$ cat src/rtl/alu_pkg.sv
// Shared definitions for the ALU command sequencer: widths, opcodes, FSM states.
package alu_pkg;

    localparam int unsigned WIDTH_DEF = 6;
    localparam int unsigned OPW_DEF   = 3;

    localparam logic [OPW_DEF-1:0] OP_ADD = 3'b000;
    localparam logic [OPW_DEF-1:0] OP_SUB = 3'b001;
    localparam logic [OPW_DEF-1:0] OP_AND = 3'b010;
    localparam logic [OPW_DEF-1:0] OP_OR  = 3'b011;
    localparam logic [OPW_DEF-1:0] OP_XOR = 3'b100;
    localparam logic [OPW_DEF-1:0] OP_MUL = 3'b101;

    typedef enum logic [2:0] {
        ST_IDLE     = 3'd0,
        ST_EXEC     = 3'd1,
        ST_MUL_STEP = 3'd2,
        ST_MUL_WB   = 3'd3,
        ST_DONE     = 3'd4
    } state_t;

endpackage

$ cat src/rtl/alu_mul_stepper.sv
// Shift-and-add multiply state: accumulator, step index and sticky unsigned overflow.
// acc always mirrors the ALU_A operand the top drives during a multiply step.
module alu_mul_stepper
    import alu_pkg::*;
#(
    parameter int unsigned WIDTH = WIDTH_DEF
) (
    input  logic             clk,
    input  logic             reset,
    input  logic             start,
    input  logic             run,
    input  logic [WIDTH-1:0] a,
    input  logic [WIDTH-1:0] b,
    input  logic [WIDTH-1:0] alu_result,
    output logic [WIDTH-1:0] acc,
    output logic             sticky,
    output logic             last_c,
    output logic [WIDTH-1:0] next_b_c
);

    localparam int unsigned STEP_W = (WIDTH > 1) ? $clog2(WIDTH) : 1;

    logic [STEP_W-1:0]  step;
    logic [STEP_W-1:0]  step_inc_c;
    logic [2*WIDTH-1:0] cur_shift_c;
    logic [2*WIDTH-1:0] next_shift_c;
    logic [WIDTH-1:0]   cur_b_c;
    logic [WIDTH:0]     sum_c;
    logic               step_ovf_c;

    // Partial product for this step and the next; high half of the shift is what falls off.
    always_comb begin
        step_inc_c   = step + STEP_W'(1);
        cur_shift_c  = {{WIDTH{1'b0}}, a} << step;
        next_shift_c = {{WIDTH{1'b0}}, a} << step_inc_c;
        last_c       = (step == STEP_W'(WIDTH - 1));
        cur_b_c      = b[step] ? cur_shift_c[WIDTH-1:0] : '0;
        next_b_c     = (!last_c && b[step_inc_c]) ? next_shift_c[WIDTH-1:0] : '0;
        sum_c        = {1'b0, acc} + {1'b0, cur_b_c};
        step_ovf_c   = (b[step] && (|cur_shift_c[2*WIDTH-1:WIDTH])) || sum_c[WIDTH];
    end

    always_ff @(posedge clk) begin
        if (reset || start) begin
            acc    <= '0;
            step   <= '0;
            sticky <= 1'b0;
        end else if (run) begin
            acc    <= alu_result;
            step   <= step_inc_c;
            sticky <= sticky | step_ovf_c;
        end
    end

endmodule

$ cat src/rtl/alu_op_sequencer.sv
// Command front-end for a shared combinational ALU: single-cycle ops plus shift-and-add MUL.
// Build option ALU_OP_SEQUENCER_SAT_EN saturates RESULT on an overflowing command.
module alu_op_sequencer
    import alu_pkg::*;
#(
    parameter int unsigned WIDTH = WIDTH_DEF,
    parameter int unsigned OPW   = OPW_DEF
) (
    input  logic             CLK,
    input  logic             RESET,
    input  logic             CMD_VALID,
    output logic             CMD_READY,
    input  logic [OPW-1:0]   CMD_OP,
    input  logic [WIDTH-1:0] CMD_A,
    input  logic [WIDTH-1:0] CMD_B,
    output logic [WIDTH-1:0] ALU_A,
    output logic [WIDTH-1:0] ALU_B,
    output logic [OPW-1:0]   ALU_OP,
    input  logic [WIDTH-1:0] ALU_RESULT,
    input  logic             ALU_OVF,
    output logic             RESULT_VALID,
    input  logic             RESULT_READY,
    output logic [WIDTH-1:0] RESULT,
    output logic             OVERFLOW_FLAG,
    output logic             BUSY
);

    state_t           state_q;
    state_t           state_d;
    logic [OPW-1:0]   op_r;
    logic [WIDTH-1:0] a_r;
    logic [WIDTH-1:0] b_r;

    logic             accept_c;
    logic             cmd_mul_c;
    logic             cmd_legal_c;
    logic             legal_c;
    logic             addsub_c;
    logic             exec_ovf_c;
    logic [WIDTH-1:0] exec_result_c;
    logic [WIDTH-1:0] mul_result_c;

    logic [WIDTH-1:0] mul_acc;
    logic [WIDTH-1:0] mul_next_b_c;
    logic             mul_sticky;
    logic             mul_last_c;

`ifdef ALU_OP_SEQUENCER_SAT_EN
    localparam logic [WIDTH-1:0] SAT_POS = {1'b0, {(WIDTH-1){1'b1}}};
    localparam logic [WIDTH-1:0] SAT_NEG = {1'b1, {(WIDTH-1){1'b0}}};
`endif

    // Command decode and the value each completing path would write to RESULT.
    always_comb begin
        accept_c      = CMD_VALID && CMD_READY;
        cmd_mul_c     = (CMD_OP == OPW'(OP_MUL));
        cmd_legal_c   = (CMD_OP <= OPW'(OP_MUL));
        legal_c       = (op_r <= OPW'(OP_MUL));
        addsub_c      = (op_r == OPW'(OP_ADD)) || (op_r == OPW'(OP_SUB));
        exec_ovf_c    = addsub_c && ALU_OVF;
        exec_result_c = legal_c ? ALU_RESULT : '0;
        mul_result_c  = mul_acc;
`ifdef ALU_OP_SEQUENCER_SAT_EN
        if (exec_ovf_c) begin
            exec_result_c = a_r[WIDTH-1] ? SAT_NEG : SAT_POS;
        end
        if (mul_sticky) begin
            mul_result_c = '1;
        end
`endif
    end

    alu_mul_stepper #(.WIDTH(WIDTH)) u_mul_stepper (
        .clk        (CLK),
        .reset      (RESET),
        .start      (accept_c && cmd_mul_c),
        .run        (state_q == ST_MUL_STEP),
        .a          (a_r),
        .b          (b_r),
        .alu_result (ALU_RESULT),
        .acc        (mul_acc),
        .sticky     (mul_sticky),
        .last_c     (mul_last_c),
        .next_b_c   (mul_next_b_c)
    );

    always_ff @(posedge CLK) begin
        if (RESET) begin
            state_q <= ST_IDLE;
        end else begin
            state_q <= state_d;
        end
    end

    always_comb begin
        state_d = state_q;
        case (state_q)
            ST_IDLE:     if (accept_c) state_d = cmd_mul_c ? ST_MUL_STEP : ST_EXEC;
            ST_EXEC:     state_d = ST_DONE;
            ST_MUL_STEP: if (mul_last_c) state_d = ST_MUL_WB;
            ST_MUL_WB:   state_d = ST_DONE;
            ST_DONE:     if (RESULT_READY) state_d = ST_IDLE;
            default:     state_d = ST_IDLE;
        endcase
    end

    // ALU operands are loaded one edge ahead so they are stable for the whole cycle that uses them.
    always_ff @(posedge CLK) begin
        if (RESET) begin
            CMD_READY     <= 1'b1;
            BUSY          <= 1'b0;
            RESULT_VALID  <= 1'b0;
            RESULT        <= '0;
            OVERFLOW_FLAG <= 1'b0;
            ALU_A         <= '0;
            ALU_B         <= '0;
            ALU_OP        <= '0;
            op_r          <= '0;
            a_r           <= '0;
            b_r           <= '0;
        end else begin
            CMD_READY    <= (state_d == ST_IDLE);
            BUSY         <= (state_d != ST_IDLE);
            RESULT_VALID <= (state_d == ST_DONE);
            ALU_A        <= '0;
            ALU_B        <= '0;
            ALU_OP       <= '0;
            case (state_q)
                ST_IDLE: begin
                    if (accept_c) begin
                        op_r <= CMD_OP;
                        a_r  <= CMD_A;
                        b_r  <= CMD_B;
                        if (cmd_mul_c) begin
                            ALU_B <= CMD_B[0] ? CMD_A : '0;
                        end else if (cmd_legal_c) begin
                            ALU_A  <= CMD_A;
                            ALU_B  <= CMD_B;
                            ALU_OP <= CMD_OP;
                        end
                    end
                end
                ST_EXEC: begin
                    RESULT        <= exec_result_c;
                    OVERFLOW_FLAG <= exec_ovf_c;
                end
                ST_MUL_STEP: begin
                    if (!mul_last_c) begin
                        ALU_A <= ALU_RESULT;
                        ALU_B <= mul_next_b_c;
                    end
                end
                ST_MUL_WB: begin
                    RESULT        <= mul_result_c;
                    OVERFLOW_FLAG <= mul_sticky;
                end
                default: ;
            endcase
        end
    end

endmodule

$ cat config.mk
export PLATFORM = ihp-sg13g2
export DESIGN_NAME = alu_op_sequencer
export DESIGN_NICKNAME = d
export VERILOG_FILES = /design/src/rtl/alu_pkg.sv /design/src/rtl/alu_mul_stepper.sv /design/src/rtl/alu_op_sequencer.sv
export SDC_FILE = /design/constraint.sdc
export NUM_CORES = 1
export LEC_CHECK = 0
export BUFFER_PORTS_ARGS = -buffer_cell sg13g2_buf_2
export CORE_UTILIZATION = 55
export CTS_CLUSTER_DIAMETER = 60
export DETAILED_ROUTE_END_ITERATION = 12
export GPL_ROUTABILITY_DRIVEN = 0
export PLACE_DENSITY_LB_ADDON = 0.05
export SYNTH_ARGS = -nofsm -noshare
export SYNTH_HDL_FRONTEND = slang
export SYNTH_HIERARCHICAL = 1
export SYNTH_SLANG_ARGS = --single-unit
$ cat constraint.sdc
create_clock -name CLK -period 2.2 [get_ports CLK]
set_input_delay 0.22 -clock CLK [delete_from_list [all_inputs] [get_ports CLK]]
set_output_delay 0.22 -clock CLK [all_outputs]
set_load 0.01 [all_outputs]
==> impl_results.md, run 1 <==
* Well tap count at 0
* Yosys Warn Count at 4
* GRT Resource Usage Total at 8.48%
* Share of layout cells above drive strength 1 at 19.8%
* Number of different library cells in the post-synthesis netlist at 38
* Worst Setup End Kind: flop
* Initial Util at 56.4%
* Class of the most critical hold timing path: primary input to flop
* # placed instances at 446
* Final std cell area, no fill at 6340 um^2
* Largest net degree at the start of global routing at 9
* CTS Buf Count at 9
* Area share of the largest cell type after synthesis at 45.4%
* Leakage power summed over all cells at 236 nW
* Setup clock skew after layout at 0.00478 ns
* Std-Cell Core Area at 9770 um^2
* Wire length of the first global-routing pass at 17100 um
* CTS tree: built
* Peak supply drop at 0.00309 V
* Total number of vias at 2706
* Routed wl Metal4 at 283 um
* Amount of wire on Metal3 after detailed routing at 5260 um
* Critical path data required time at 2.31 ns
* Post-DR wirelength/cell at 23.8 um
* Worst-skew pair later-pin latency at 0.24 ns
* Max Used Layer: Metal4
* Sequential share of the synthesized area at 45.4%
* Number of routed nets with antenna violations at 0
* Site row count at 26
* Final Core Density at 65.0%
* Yosys top cell by area: sg13g2_dfrbpq_1
* Number of max-fanout violations in the final report at 0
* Setup TNS at 0 ns
* N_diodes at 0
* Antenna violations before repair at 0
* Crit path DAT at 1.61 ns
* Clock sink count at 51
* Detailed-route DRC error count at 0
* Number of maximum-capacitance constraint violations at 0
* Achievable frequency at 666 MHz
* Total die area at 18200 um^2
* Number of buffers added to fix hold violations after cts at 0
* Violation count after the first detailed-routing iteration at 223
* Number of synthesized register bits at 51
* Count of endpoints failing hold in the final timing report at 0
* Average size of a mapped cell at 16.0 um^2
* Gates resized, CTS repair at 0
* Post-route non-filler standard cell count at 460
* Power per standard cell area at 302 nW/um^2
* Start-to-end type of the worst setup path: flop to flop
* Top library cells by usage in the layout, fill and taps aside: sg13g2_dfrbpq_1, sg13g2_tiehi, sg13g2_buf_2
* Power consumption at 1.91 mW
* Worst slew pin tran at 0.270 ns
* Net count of the finished layout at 483
* Run status: finished, final reports clean
* Die Height at 135 um
* Min Tclk post-route at 1.50 ns
* Most used DFF post-synth: sg13g2_dfrbpq_1
* Final Max Tran Viols at 0
* H-tree levels at 3
* Port buffer count at 50
* Final wirelength at 10900 um
* Vias per inst at 5.88
* GRT Residual Overflow at 0
* Setup repair after global routing missed its margin: false
* Worst slew margin relative to its limit at 89.2%
* Top post-synthesis cells by area: sg13g2_dfrbpq_1, sg13g2_a21oi_1, sg13g2_nand2_1, sg13g2_o21ai_1, sg13g2_a22oi_1
* Final setup fails at 0
* Clock transition at the registers of the reported paths at 0.05 ns
* Number of search-and-repair iterations in the first detailed-routing pass at 4
* Width of the chip at 135 um
* Buffers inserted during post-CTS setup optimization at 0
* Longest Clk Path Bufs at 2
* Routed Metal2 length at 5400 um
* Number of global-route vias before repair at 2749
* Launching element type of the critical path: flop
* P&R area growth vs syn at 15.2%
* Final HPWL DP at 8770 um
* Final Cycle Share at 68.3%
* Combined area of all synthesized cells at 5500 um^2
* Number of ports placed on the die boundary at 51
* CTS Root Cell: sg13g2_buf_4
* Peak fanout along the critical path at 8
* Cell area after placement at 6190 um^2
* Cell count after synthesis at 343
## cells in the mapped netlist, drive strengths merged (8+ instances only)
master	n
nand2	54
dfrbpq	51
a21oi	49
buf	26
nor2	23
o21ai	18
a22oi	15
nor2b	14
nor3	14
inv	11
a221oi	10
nand2b	9
nand3	9
and2	8
## cells by family (layout without fill, tap and decap cells)
kind of cell / after synthesis / count (layout) / synth area share (%)
xor gates and xnor gates: 4 / 4 / 1.05
and+or+nand+nor: 148 / 148 / 24.0
other: 2 / 51 / 0.264
muxes: 9 / 9 / 4.15
AOI/OAI and AO/OA: 92 / 92 / 17.7
buffers and inverters: 37 / 105 / 7.42
DFF: 51 / 51 / 45.4
## critical path, stage by stage, from the launching register on
cell	delay (ns)
sg13g2_dfrbpq_1	0.24
sg13g2_buf_1	0.19
sg13g2_buf_1	0.18
sg13g2_and2_1	0.24
sg13g2_xnor2_1	0.13
sg13g2_nand2_1	0.11
sg13g2_nor3_1	0.13
sg13g2_a22oi_1	0.09
sg13g2_a21oi_1	0.07
## path summary, 6_finish.rpt
check	start	cells past startpoint	slack (ns)	to
setup / recovery	u_mul_stepper/step[1]	8	0.70	ALU_B[3]
hold / removal	RESET	2	0.13	state_q[2]
setup reg to reg	u_mul_stepper/step[1]	8	0.70	ALU_B[3]
hold reg to reg	RESULT[1]	2	0.29	RESULT[1]
## sequential cells by signal, summed over array words and instances, names as in the netlist
signal and count:
u_mul_stepper/step 3, ALU_A 6, u_mul_stepper/sticky 1, state_q 3, a_r 6, u_mul_stepper/acc 6
RESULT 6, ALU_B 6, OVERFLOW_FLAG 1, op_r 2, BUSY 1, b_r 6
ALU_OP 3, CMD_READY 1
## power breakdown
part           switching (mW)  internal, mW
Sequential             0.0239          1.31
Combinational           0.128        0.0862
Clock                   0.209         0.158
Total                   0.361          1.55
## routing by layer
metal,GRT usage [%],vias to the layer above
Metal5,0,-
Metal4,0,0
Metal3,14.5,60
Metal2,20.0,1221
Metal1,-,1425
## layout make-up
| type | count | area, um^2 |
|---|---|---|
| Inverter | 11 | 61.7 |
| Fill cell | 524 | 3420 |
| Clock buffer | 9 | 131 |
| Timing Repair Buffer | 80 | 671 |
| Clock inverter | 5 | 27.2 |
| Tie cell | 51 | 370 |
| Sequential cell | 51 | 2500 |
| Multi-Input combinational cell | 253 | 2580 |
## through the flow
| step | hold WS, ns | worst slack (ns) |
|---|---|---|
| 2_1_floorplan | 0.287 | 1.07 |
| 3_3_place_gp | 0.281 | 0.788 |
| 3_5_place_dp | 0.286 | 0.741 |
| 4_1_cts | 0.110 | 0.726 |
| 5_1_grt | 0.101 | 0.563 |
| 6_report | 0.125 | 0.697 |
Note: power is estimated with default switching activity, not from simulation.
==> run 2: changes to the inputs <==
CORE_UTILIZATION = 52   (was 55)
clock period = 1.3 ns   (was 2.2 ns; I/O delays follow)
==> run 2 against run 1 <==
  * Final cell count grew 2.2%
  * Clock power grew 64%
  * Cell area grew 2.0%
  * Sequential power grew 70%
  * Critical path type unchanged
  * Largest cell class unchanged
  * Highest routed layer is now Metal5
==> impl_results.md, run 2 (synthesis gave the netlist of run 1 again) <==
* Worst path buffer plus inverter count at 1
* Pre-CTS WS at 0.0945 ns
* Top library cells by usage in the layout, fill and taps aside: sg13g2_buf_2, sg13g2_tiehi, sg13g2_dfrbpq_1
* Peak fanout along the critical path at 8
* Clock transition at the registers of the reported paths at 0.05 ns
* Number of routed nets with antenna violations at 0
* Net count of the finished layout at 493
* Start-to-end type of the worst setup path: flop to flop
* Final wirelength at 11400 um
* Port buffer count at 50
* Final std cell area, no fill at 6470 um^2
* Crit-path slowest cell: sg13g2_dfrbpq_1
* Violation count after the first detailed-routing iteration at 212
* N_diodes at 0
* Number of filler instances in the final layout at 535
* Number of search-and-repair iterations in the first detailed-routing pass at 4
* Number of max-fanout violations in the final report at 0
* Number of maximum-capacitance constraint violations at 0
* Launching element type of the critical path: flop
* Power consumption at 3.24 mW
* Most frequent standard cell in the layout excluding fill and tap cells: sg13g2_buf_2
* Std-Cell Core Area at 10000 um^2
* Number of global-route vias before repair at 2825
* Register-to-register path setup slack at 0.10 ns
* Origin of the worst min-delay path: CMD_OP[0]
* Detailed-route DRC error count at 0
* Capturing point of the worst reg2reg path: u_mul_stepper/sticky
* Run status: finished, final reports clean
* Post-DR wirelength/cell at 24.3 um
* Number of ports placed on the die boundary at 51
* Largest delay contributor family on the critical path: compound AO/OA/AOI/OAI gates
* Class of the most critical hold timing path: primary input to flop
* Count of endpoints failing hold in the final timing report at 0
* Width of the chip at 138 um
* Hold-critical path endpoint: ALU_OP[0]
* Cell area after placement at 6310 um^2
* Power per standard cell area at 501 nW/um^2
* Setup TNS at 0 ns
* Final Cycle Share at 92.1%
* Longest Clk Path Bufs at 2
* Final Max Tran Viols at 0
* Final HPWL DP at 9210 um
* Final setup margin at 0.102 ns
* Well tap count at 0
* Worst Setup End Kind: flop
* Total die area at 19000 um^2
* Total number of vias at 2775
* Share of layout cells above drive strength 1 at 21.5%
* GRT Resource Usage Total at 8.28%
* Min Tclk post-route at 1.20 ns
* Initial Util at 54.8%
* Crit-path cells: buf_1 -> a21oi_1 -> o21ai_1 -> nand4_1 -> or4_1 -> a221oi_1
* Peak supply drop at 0.00709 V
* Setup clock skew after layout at 0.00699 ns
* Wire length of the first global-routing pass at 17700 um
* Number of buffers added to fix hold violations after cts at 0
* Worst slew pin tran at 0.293 ns
* Worst slew margin relative to its limit at 88.3%
* P&R area growth vs syn at 17.5%
* Largest net degree at the start of global routing at 9
* Hold Path Cell Cnt at 2
* Largest stage delay, worst path at 0.30 ns
* Final setup fails at 0
* CTS tree: built
* Antenna violations before repair at 0
* Vias per inst at 5.90
* Clock sink count at 51
* Die Height at 138 um
* Final Core Density at 64.4%
* Leakage power summed over all cells at 249 nW
* CTS Buf Count at 9
* H-tree levels at 3
* Crit path DAT at 1.29 ns
* CTS Root Cell: sg13g2_buf_4
* GRT Residual Overflow at 0
* Reg2reg start: a_r[0]
* Achievable frequency at 835 MHz
* Critical path data required time at 1.40 ns
* Setup repair after global routing missed its margin: false
* Worst-case reg-to-reg path depth at 6
* Worst-skew pair later-pin latency at 0.23 ns
* Site row count at 26
==> run 2: timing repair <==
action                                 4_1_cts  5_1_grt
resized for setup                            0        3
setup buffers                                0        0
endpoints found under the hold margin        0        0
setup endpoints to repair                    0        3
==> run 2: per-stage QoR <==
| stage | hold slack [ns] | instances |
|---|---|---|
| after floorplan | 0.217 | 392 |
| after global placement | 0.282 | 456 |
| after detailed placement | 0.283 | 456 |
| after CTS | 0.0517 | 470 |
| after global routing | 0.0446 | 470 |
| final | 0.0707 | 470 |
==> run 2: cell type report <==
cell class	count	area [um^2]	share of cell area [%]
timing repair buffer	90	791	12.2
clock buffer	9	131	2.02
tie	51	370	5.72
inverter	11	63.5	0.982
multi-input combinational	253	2580	39.9
sequential	51	2500	38.7
clock inverter	5	27.2	0.421
==> run 2: how the worst max path moves through the flow <==
stage | to | cells after the start | slack [ns] | start
global placement | ALU_B[4] | 7 | 0.09 | u_mul_stepper/step[1]
finish | u_mul_stepper/sticky | 6 | 0.10 | a_r[0]
global route | u_mul_stepper/sticky | 6 | 0.008 | a_r[0]
CTS | ALU_B[4] | 7 | 0.07 | u_mul_stepper/step[1]
detailed placement | ALU_B[4] | 7 | 0.09 | u_mul_stepper/step[1]
floorplan | u_mul_stepper/sticky | 6 | 0.17 | state_q[2]
==> run 2: routing by layer <==
layer / vias up / part of all wire (%) / global-route usage, % / routed length (um)
Metal4: 6 / 4.1 / 0.194 / 466
Metal3: 96 / 46 / 13.4 / 5280
Metal1: 1442 / - / - / -
Metal5: - / 0.14 / 0 / 16
Metal2: 1231 / 50 / 20.4 / 5680
==> run 2: power breakdown <==
group	internal [mW]	switching, mW	total, mW
logic	0.156	0.217	0.372
registers	2.22	0.0456	2.26
clock network	0.267	0.336	0.603
